File: config.mk
export PLATFORM = ihp-sg13g2
export DESIGN_NAME = quiescence_responder
export DESIGN_NICKNAME = d
export VERILOG_FILES = /design/src/rtl/quiescence_responder.sv
export SDC_FILE = /design/constraint.sdc
export NUM_CORES = 1
export LEC_CHECK = 0
export BUFFER_PORTS_ARGS = -buffer_cell sg13g2_buf_2
export CORE_ASPECT_RATIO = 0.5
export CORE_MARGIN = 22
export CORE_UTILIZATION = 30
export DETAILED_ROUTE_END_ITERATION = 8
export GPL_ROUTABILITY_DRIVEN = 1
export HOLD_SLACK_MARGIN = 0.02
export PLACE_DENSITY = 0.68
export SLEW_MARGIN = 20
export SYNTH_ARGS = -nofsm -noshare
export SYNTH_HDL_FRONTEND = slang
export SYNTH_SLANG_ARGS = --single-unit
File: constraint.sdc
create_clock -name clk -period 4.5 [get_ports clk]
set_input_delay 1.35 -clock clk [delete_from_list [all_inputs] [get_ports clk]]
set_output_delay 1.35 -clock clk [all_outputs]
set_load 0.02 [all_outputs]
File: src/rtl/quiescence_responder.sv
// Per-slot quiescence responder: latches quiesce commands, gates new issues,
// tracks outstanding transactions and answers checks. Optional: QUIESCENCE_RESP_STATUS_EN.
package quiescence_pkg;
   typedef struct packed {
      logic        valid;
      logic        isRequest;
      logic [63:0] data;
   } QuiescenceReq;

   typedef struct packed {
      logic        valid;
      logic [63:0] data;
   } QuiescenceResp;
endpackage

module quiescence_responder
   import quiescence_pkg::*;
#(
   parameter int unsigned OUTSTANDING_W = 16
) (
   input  logic          clk,
   input  logic          rst,
   input  QuiescenceReq  quiescence_req,
   output QuiescenceResp quiescence_resp,
   input  logic          app_issue_valid,
   output logic          app_issue_ok,
   input  logic          app_complete,
   output logic          quiesce_requested,
   output logic          quiesced
);

   typedef enum logic {IDLE, RESPOND} state_t;

   localparam logic [OUTSTANDING_W-1:0] MAX = '1;
   localparam logic [OUTSTANDING_W-1:0] ONE = OUTSTANDING_W'(1);

   state_t                   state_q, state_d;
   logic                     qpend_q, qpend_d;
   logic [OUTSTANDING_W-1:0] outstanding_q, outstanding_d;
   logic                     underflow_q, underflow_d;

   logic        cmd, chk, issue_acc;
   logic [63:0] status;

   assign app_issue_ok      = !qpend_q && (outstanding_q != MAX);
   assign quiesce_requested = qpend_q;
   assign quiesced          = qpend_q && (outstanding_q == '0);

   always_comb begin
      cmd           = quiescence_req.valid && quiescence_req.isRequest;
      chk           = quiescence_req.valid && !quiescence_req.isRequest;
      issue_acc     = app_issue_valid && app_issue_ok;
      qpend_d       = cmd ? quiescence_req.data[0] : qpend_q;
      state_d       = (state_q == IDLE && chk) ? RESPOND : IDLE;
      outstanding_d = outstanding_q;
      underflow_d   = underflow_q;
      // Simultaneous issue and complete cancel; a lone complete at zero is an underflow.
      if (issue_acc && !app_complete) begin
         outstanding_d = outstanding_q + ONE;
      end else if (!issue_acc && app_complete) begin
         if (outstanding_q == '0) begin
            underflow_d = 1'b1;
         end else begin
            outstanding_d = outstanding_q - ONE;
         end
      end
   end

   always_ff @(posedge clk) begin
      if (rst) begin
         state_q       <= IDLE;
         qpend_q       <= 1'b0;
         outstanding_q <= '0;
         underflow_q   <= 1'b0;
      end else begin
         state_q       <= state_d;
         qpend_q       <= qpend_d;
         outstanding_q <= outstanding_d;
         underflow_q   <= underflow_d;
      end
   end

`ifdef QUIESCENCE_RESP_STATUS_EN
   logic [31:0] drain_cycles_q, drain_cycles_d;

   always_comb begin
      drain_cycles_d = drain_cycles_q;
      if (!qpend_q && qpend_d) begin
         drain_cycles_d = '0;
      end else if (qpend_q && outstanding_q != '0 && drain_cycles_q != '1) begin
         drain_cycles_d = drain_cycles_q + 32'd1;
      end
   end

   always_ff @(posedge clk) begin
      if (rst) begin
         drain_cycles_q <= '0;
      end else begin
         drain_cycles_q <= drain_cycles_d;
      end
   end

   always_comb begin
      status                     = '0;
      status[0]                  = quiesced;
      status[1]                  = qpend_q;
      status[2]                  = underflow_q;
      status[16 +: OUTSTANDING_W] = outstanding_q;
      status[63:32]              = drain_cycles_q;
   end
`else
   always_comb begin
      status    = '0;
      status[0] = quiesced;
      status[1] = qpend_q;
      status[2] = underflow_q;
   end
`endif

   always_comb begin
      quiescence_resp.valid = (state_q == RESPOND);
      quiescence_resp.data  = (state_q == RESPOND) ? status : '0;
   end

endmodule

==> run_results.csv, run 1 <==
group,metric,value,unit
synthesis,ys_seq_area_share,31.6,%
worst_setup_path,critPathTopFamily,"simple AND/OR/NAND/NOR gates",
clock_network,clockRootBuffer,"buf_8",
synthesis,ys_seq_elements,19,
sta,timing.hold.ws,281,ps
clock_network,cts_tree,"built",
clock_network,htreeDepth,2,
layout,syn_to_final_growth,11.0,%
routing,postRouteAntennaNets,0,
layout,nNetsFinal,342,
grt,grt_util_metal3,6.11,%
run,drv_cap,0,
power,vdd_drop_max,0.00114,V
worst_setup_path,cp-start-kind,"flip-flop",
clock_network,clock_latency,140,ps
grt,grt_max_degree,9,
worst_setup_path,endpoint_kind,"primary output",
power,p_leak,395,nW
sta,period_minus_slack,2670,ps
sta,finClkSkew,1.62,ps
routing,drc,0,
layout,antenna_cells,0,
layout,drive_above_1_share,8.86,%
worst_setup_path,crit_start,"outstanding_q[0]",
worst_setup_path,crit_buf_inv,1,
min_path,min_from,"underflow_q",
clock_network,cts_buffers,5,
floorplanning,die_y,114,um
floorplanning,std_cell_rows,18,
grt,top_usage_layer,"Metal2",
sta,max-slew-margin-rel,88.3,%
worst_setup_path,max_stage_delay,310,ps
synthesis,synth_top_area_share,31.6,%
sta,min_period_over_period,59.3,%
worst_setup_path,cp.depth,5,
clock_network,cts_buffer_depth,2,
routing,wirelength,5850,um
clock_network,clk_pin_slew_worst_paths,20,ps
grt,grt_use_metal4,0,%
grt,metal2_usage,10.1,%
worst_setup_path,reg2reg_from,"outstanding_q[4]",
worst_setup_path,cp.required,3150,ps
synthesis,syn-mean-instance-area,12.5,um^2
routing,drt_iter0_drc,104,
place,post-place-ws,1950,ps
power,powerDensity,276,nW/um^2
min_path,hold_class,"flip-flop to flip-flop",
synthesis,synthTopCellsByArea,"dfrbpq_1 32%, buf_1 16%, mux2_1 6.2%",
grt,antenna_found_initial,0,
grt,first_global_vias,1427,
min_path,whs_endpoint,"underflow_q",
clock_network,hold_buffers,0,
worst_setup_path,cpMostUsedCell,"or4_1",
routing,viasPerCell,4.96,
min_path,hold_depth,2,
floorplanning,die_w,184,um
floorplanning,io-pin-count,138,
clock_network,postCtsSetupRepairBufs,0,
sta,max_freq,0.375,GHz
sta,setup_viol,0,
worst_setup_path,reg2regPathDepth,8,
floorplanning,core,9500,um^2
sta,fin_tns_setup,0,ps
grt,grt_overflow,0,
sta,fin_ws,1830,ps
synthesis,post-synth-top-area-cell,"dfrbpq_1",
worst_setup_path,critPathKind,"flip-flop to primary output",
outcome,outcome,"completed",
place,numPortBuffers,13,
worst_setup_path,reg2reg_to,"outstanding_q[4]",
place,dp_hpwl,4970,um
synthesis,yosysWarnings,1,
floorplanning,start_util,31.0,%
place,gp_congestion,0.578,
floorplanning,tap_cells,0,
worst_setup_path,arrival,1320,ps
sta,maxSlewViolCount,0,
sta,hold_viol_final,0,
routing,wl_per_cell,21.6,um
clock_network,numClockSinks,19,
grt,grt_pass1_wl,9120,um
routing,vias,1345,
worst_setup_path,cp_slowest_cell,"or4_1",
routing,dr.pass1.iters,4,
worst_setup_path,cp_max_fo,8,
sta,drv_fanout,0,
synthesis,synth.cell_area,2950,um^2
clock_network,ctsResizeCount,0,
worst_setup_path,crit_chain,"or4_1 -> or4_1 -> nor2_2 -> and2_1 -> buf_2",
sta,worst_pin_slew,292,ps
worst_setup_path,r2r_slack,2770,ps
floorplanning,die-area,21000,um^2
grt,grt_use_total,3.91,%
synthesis,syn_inst,235,
synthesis,yosysUniqueCellTypes,30,
sta,rsz0062_at_grt,"false",
-- power by group --
part | internal (W) | switching, W
sequential | 0.000327 | 0.0000561
combinational | 0.000169 | 0.000224
clock | 0.0000824 | 0.0000445
total | 0.000578 | 0.000325
-- sequential cells by signal (all words and copies together), names as in the netlist --
name               flops
underflow_q            1
outstanding_q         16
state_q                1
quiesce_requested      1
-- metrics by stage --
step                instances  total power (W)  area (um^2)  utilization, %
finish                    271         0.000903         3270            34.4
global route              271         0.000968         3270            34.4
CTS                       271         0.000899         3270            34.4
detailed placement        265         0.000769         3150            33.1
global placement          265         0.000760         3150            33.1
floorplan                 313         0.000719         3510               -
-- kinds of logic (layout without fill, tap and decap cells) --
family | count (synthesis) | after routing | share of synthesized area (%)
simple gates | 91 | 91 | 29.6
other cells | 2 | 80 | 0.493
xor+xnor | 3 | 3 | 1.48
flops | 19 | 19 | 31.6
compound gates | 33 | 33 | 10.9
buf+inv | 77 | 35 | 19.8
mux | 10 | 10 | 6.16
-- cell type report --
cell class / count / area [um^2]
multi-input cells: 137 / 1420
repair buffers: 20 / 169
clock inverters: 1 / 5.44
fillers: 643 / 6230
clock buffers: 5 / 118
tie cells: 80 / 581
flip-flops and latches: 19 / 931
inverters: 9 / 49.0
-- cell usage after synthesis --
cell type / n
a21o_1: 2
buf_4: 1
nor4_2: 2
buf_8: 2
dfrbpq_1: 19
nand4_1: 6
tiehi: 1
nand2b_1: 3
or4_1: 4
nor2_2: 3
nand3_1: 9
xnor2_1: 2
xor2_1: 1
tielo: 1
nor3_2: 1
buf_1: 65
nor2_1: 21
and2_1: 11
mux2_1: 10
a21oi_1: 11
or2_1: 3
or3_1: 3
a22oi_1: 8
nor4_1: 2
inv_1: 9
nor3_1: 8
and3_1: 2
nor2b_1: 9
o21ai_1: 12
nand2_1: 4
-- cells in the final DEF, fill, tap and decap left out, types with 3 or more instances in the layout --
cell type / instances
tielo: 61
nor2_1: 21
dfrbpq_1: 19
tiehi: 19
buf_2: 13
o21ai_1: 12
a21oi_1: 11
and2_1: 11
inv_1: 10
mux2_1: 10
nand3_1: 9
nor2b_1: 9
nor3_1: 8
a22oi_1: 8
buf_1: 7
nand4_1: 6
buf_8: 5
nand2_1: 4
or4_1: 4
nor2_2: 3
nand2b_1: 3
or3_1: 3
or2_1: 3
-- worst reg2reg max path, stage delays in order, from the launching register on --
cell	delay, ps
dfrbpq_1	190
buf_1	160
nand4_1	300
nor3_1	150
a22oi_1	180
buf_1	160
nor2_2	180
a21oi_1	140
mux2_1	160
-- routing by layer --
layer | wire, um | vias to the layer above | part of all wire (%)
Metal5 | 0 | - | 0
Metal4 | 161 | 0 | 2.8
Metal3 | 2570 | 36 | 44
Metal2 | 3120 | 566 | 53
Metal1 | - | 743 | -
-- how the worst max path moves through the flow --
stage / endpoint / slack (ps)
floorplan: outstanding_q[14] / 2160
global placement: outstanding_q[14] / 1970
detailed placement: outstanding_q[14] / 1950
CTS: quiesced / 1840
global route: quiescence_resp[0] / 1740
finish: quiesced / 1830
(Power assumes the default switching activity.)
==> run 2, diff against run 1 <==
- clock period: 4.5 -> 2.7 ns (I/O delays scaled with it)
==> run_results.csv, run 2 (synthesis results as in run 1) <==
group,metric,value,unit
outcome,outcome,"completed",
layout,nNetsFinal,342,
min_path,hold_depth,2,
floorplanning,io-pin-count,138,
place,gp_congestion,0.577,
worst_setup_path,cp.depth,5,
worst_setup_path,cp-start-kind,"flip-flop",
grt,grt_use_total,3.87,%
worst_setup_path,critPathKind,"flip-flop to primary output",
layout,drive_above_1_share,8.86,%
layout,final_cell_mix,"61 x tielo, 21 x nor2_1, 19 x dfrbpq_1, 19 x tiehi, 13 x buf_2",
clock_network,clk_pin_slew_worst_paths,30,ps
clock_network,clock_latency,140,ps
layout,fin_util,34.4,%
layout,syn_to_final_growth,11.0,%
worst_setup_path,endpoint_kind,"primary output",
layout,largest_register_ffs,16,
layout,multi_input_comb_area,1420,um^2
routing,dr.pass1.iters,4,
routing,wl_per_cell,21.9,um
place,dp_hpwl,5020,um
worst_setup_path,max_stage_delay,240,ps
place,numPortBuffers,13,
run,drv_cap,0,
power,p_leak,396,nW
grt,first_global_vias,1395,
floorplanning,tap_cells,0,
power,powerDensity,460,nW/um^2
worst_setup_path,crit_buf_inv,1,
layout,seq_area,931,um^2
power,clkPwrFrac,14.0,%
sta,max_freq,0.474,GHz
layout,final_common_cell,"tielo",
grt,antenna_found_initial,0,
worst_setup_path,cp_slowest_cell,"nand3_1",
power,internal_power,0.000964,W
worst_setup_path,cp_max_fo,8,
layout,top_register,"outstanding_q",
worst_setup_path,reg2regPathDepth,8,
clock_network,postCtsSetupRepairBufs,0,
clock_network,cts_tree,"built",
min_path,min_from,"underflow_q",
routing,postRouteAntennaNets,0,
clock_network,clockRootBuffer,"buf_8",
clock_network,htreeDepth,2,
power,vdd_drop_max,0.00561,V
power,seqPwrFrac,42.4,%
floorplanning,core,9500,um^2
layout,nFillCells,639,
clock_network,cts_buffers,5,
sta,fin_tns_setup,0,ps
sta,setup_viol,0,
floorplanning,std_cell_rows,18,
sta,maxSlewViolCount,0,
floorplanning,die_y,114,um
routing,viasPerCell,5.01,
grt,grt_pass1_wl,8940,um
clock_network,ctsResizeCount,0,
worst_setup_path,crit_chain,"nor4_2 -> nand3_1 -> nor2_2 -> and2_1 -> buf_2",
min_path,hold_class,"flip-flop to flip-flop",
floorplanning,die_w,184,um
clock_network,cts_buffer_depth,2,
layout,antenna_cells,0,
sta,drv_fanout,0,
worst_setup_path,reg2reg_from,"outstanding_q[4]",
sta,min_period_over_period,78.2,%
routing,wirelength,5920,um
worst_setup_path,reg2reg_to,"outstanding_q[4]",
routing,drc,0,
sta,worst_pin_slew,294,ps
routing,dr_wl_metal3,2680,um
sta,finClkSkew,1.78,ps
sta,max-slew-margin-rel,88.3,%
worst_setup_path,cp.required,1890,ps
routing,drt_iter0_drc,116,
power,p_comb_share,43.6,%
sta,fin_ws,590,ps
worst_setup_path,arrival,1300,ps
floorplanning,die-area,21000,um^2
worst_setup_path,critPathTopFamily,"simple AND/OR/NAND/NOR gates",
floorplanning,start_util,31.0,%
sta,period_minus_slack,2110,ps
grt,grt_overflow,0,
worst_setup_path,r2r_slack,980,ps
sta,hold_viol_final,0,
place,post-place-ws,710,ps
clock_network,numClockSinks,19,
routing,wl_metal4,126,um
power,p_switching,0.000540,W
power,p_sw_share,35.9,%
clock_network,hold_buffers,0,
sta,rsz0062_at_grt,"false",
min_path,whs_endpoint,"underflow_q",
routing,vias,1358,
grt,grt_max_degree,9,
routing,wl_metal2,3120,um
## run 2: cell counts in the layout (fill, tap and decap cells not counted)
No cell type changed its count.
## run 2: tightest hold or removal path, stage by stage, from the launching register on
cell      delay [ps]
dfrbpq_1         170
a21oi_1           40
nor2_1            30
## run 2: how the worst max path moves through the flow
stage,to,from
6_report,quiesced,outstanding_q[5]
2_1_floorplan,outstanding_q[14],app_issue_valid
4_1_cts,quiesced,outstanding_q[0]
3_3_place_gp,outstanding_q[14],app_issue_valid
5_1_grt,quiescence_resp[0],outstanding_q[5]
3_5_place_dp,outstanding_q[14],app_issue_valid
## run 2: layout make-up
cell class                      instances  share of cell area [%]
Clock buffer                            5                    3.61
Clock inverter                          1                   0.166
Inverter                                9                    1.50
Multi-Input combinational cell        137                    43.4
Sequential cell                        19                    28.5
Tie cell                               80                    17.7
Timing Repair Buffer                   20                    5.16
## run 2: power by group through the flow
| stage | combinational [W] | sequential (W) | clock [W] |
|---|---|---|---|
| 2_1_floorplan | 0.000585 | 0.000613 | 0 |
| 3_3_place_gp | 0.000628 | 0.000637 | 0 |
| 3_5_place_dp | 0.000643 | 0.000642 | 0 |
| 4_1_cts | 0.000646 | 0.000639 | 0.000218 |
| 5_1_grt | 0.000739 | 0.000653 | 0.000229 |
| 6_report | 0.000656 | 0.000639 | 0.000210 |
## run 2: per-layer routing
layer | share of wire, % | vias to the layer above | GRT usage (%)
Metal1 | - | 741 | -
Metal2 | 53 | 598 | 9.87
Metal3 | 45 | 19 | 6.13
Metal4 | 2.1 | 0 | 0
Metal5 | 0 | - | 0
## run 2: per-stage QoR
step	total power, W	hold WS (ps)	instances	cell area, um^2
after floorplan	0.00120	258	313	3510
after global placement	0.00127	276	265	3150
after detailed placement	0.00129	276	265	3150
after CTS	0.00150	283	271	3270
after global routing	0.00162	296	271	3270
final	0.00150	281	271	3270
==> run 3, diff against run 2 <==
- clock period: 2.7 -> 2 ns (I/O delays scaled with it)
==> run_results.csv, run 3 (synthesis results as in run 1) <==
group,metric,value,unit
routing,dr.pass1.iters,4,
layout,top_register,"outstanding_q",
worst_setup_path,reg2regPathDepth,7,
clock_network,numClockSinks,19,
floorplanning,start_util,31.0,%
routing,viasPerCell,5.05,
clock_network,clock_latency,140,ps
floorplanning,io-pin-count,138,
sta,worst_pin_slew,358,ps
routing,wl_metal4,266,um
place,gp_congestion,0.577,
layout,seq_area,931,um^2
clock_network,cts_tree,"built",
floorplanning,tap_cells,0,
run,drv_cap,0,
floorplanning,die_y,114,um
floorplanning,std_cell_rows,18,
worst_setup_path,endpoint_kind,"primary output",
routing,vias,1403,
layout,drive_above_1_share,8.99,%
power,vdd_drop_max,0.00625,V
worst_setup_path,max_stage_delay,310,ps
clock_network,cts_buffers,5,
routing,wl_per_cell,22.0,um
grt,antenna_found_initial,0,
layout,antenna_cells,0,
min_path,hold_depth,2,
sta,max-slew-margin-rel,85.7,%
layout,nFillCells,631,
layout,nNetsFinal,349,
layout,syn_to_final_growth,13.0,%
worst_setup_path,arrival,1280,ps
worst_setup_path,cpMostUsedCell,"or4_1",
routing,postRouteAntennaNets,0,
worst_setup_path,reg2reg_from,"outstanding_q[4]",
layout,largest_register_ffs,16,
grt,grt_pass1_wl,9170,um
clock_network,clockRootBuffer,"buf_8",
grt,grt_use_total,4.00,%
outcome,outcome,"completed",
worst_setup_path,reg2reg_to,"outstanding_q[3]",
routing,drt_iter0_drc,155,
sta,fin_ws,123,ps
sta,fin_tns_setup,0,ps
grt,grt_max_degree,9,
sta,period_minus_slack,1880,ps
sta,hold_viol_final,0,
place,post-place-ws,247,ps
floorplanning,die-area,21000,um^2
worst_setup_path,critPathKind,"flip-flop to primary output",
worst_setup_path,cp_max_fo,7,
place,numPortBuffers,13,
worst_setup_path,cp.required,1400,ps
routing,dr_wl_metal3,2670,um
layout,multi_input_comb_area,1420,um^2
layout,final_common_cell,"tielo",
sta,setup_viol,0,
layout,final_cell_mix,"61 x tielo, 21 x nor2_1, 19 x dfrbpq_1, 19 x tiehi",
routing,wirelength,6110,um
sta,max_freq,0.533,GHz
worst_setup_path,cp_slowest_cell,"or4_1",
sta,rsz0062_at_grt,"false",
min_path,hold_class,"flip-flop to flip-flop",
power,powerDensity,651,nW/um^2
place,dp_hpwl,5110,um
clock_network,clk_pin_slew_worst_paths,30,ps
place,place_inst,266,
clock_network,htreeDepth,2,
min_path,whs_endpoint,"underflow_q",
floorplanning,die_w,184,um
floorplanning,core,9500,um^2
sta,maxSlewViolCount,0,
layout,finalNonFillerCells,278,
clock_network,ctsResizeCount,0,
clock_network,postCtsSetupRepairBufs,0,
routing,drc,0,
power,p_leak,394,nW
sta,drv_fanout,0,
clock_network,hold_buffers,0,
worst_setup_path,crit_chain,"or4_1 -> or4_1 -> nor2_2 -> and2_1 -> buf_2",
sta,min_period_over_period,93.8,%
worst_setup_path,r2r_slack,270,ps
layout,fin_util,35.0,%
min_path,min_from,"underflow_q",
clock_network,cts_buffer_depth,2,
worst_setup_path,cp-start-kind,"flip-flop",
routing,top_layer,"Metal5",
sta,finClkSkew,1.79,ps
power,power.total,0.00217,W
grt,grt_overflow,0,
routing,wl_metal2,3170,um
grt,first_global_vias,1392,
## run 3: critical path, delay by kind of cell, from the launching register on
kind	cells	cell delay, ps
simple gates	4	800
flops	1	230
buf+inv	1	100
## run 3: final cells by class
class                      count  share of cell area, %
clock inverter                 1                  0.163
multi-input combinational    137                   42.6
sequential                    19                   28.0
clock buffer                   5                   3.54
tie                           80                   17.4
inverter                       9                   1.47
timing repair buffer          27                   6.81
## run 3: where the power goes
| group | switching, W | internal, W |
|---|---|---|
| Sequential | 0.000131 | 0.000736 |
| Clock | 0.000101 | 0.000185 |
| Combinational | 0.000543 | 0.000471 |
| Total | 0.000774 | 0.00139 |
## run 3: worst max path at each step
| stage | start | end | slack (ps) | depth (start not counted) |
|---|---|---|---|---|
| after global placement | app_issue_valid | outstanding_q[4] | 250 | 6 |
| after CTS | outstanding_q[0] | quiesced | 80 | 5 |
| after detailed placement | outstanding_q[0] | quiesced | 250 | 5 |
| final | outstanding_q[0] | quiesced | 120 | 5 |
| after global routing | outstanding_q[4] | outstanding_q[10] | 40 | 7 |
| after floorplan | app_issue_valid | outstanding_q[14] | 410 | 6 |
## run 3: metrics by stage
stage / instance area [um^2] / hold slack, ps
4_1_cts: 3280 / 293
3_3_place_gp: 3160 / 273
5_1_grt: 3330 / 316
2_1_floorplan: 3510 / 258
3_5_place_dp: 3160 / 286
6_report: 3330 / 289
## run 3: metal layers
metal	global-route usage, %	vias to the layer above
Metal1	-	760
Metal2	10.5	588
Metal3	6.08	53
Metal4	0.0675	2
Metal5	0	-
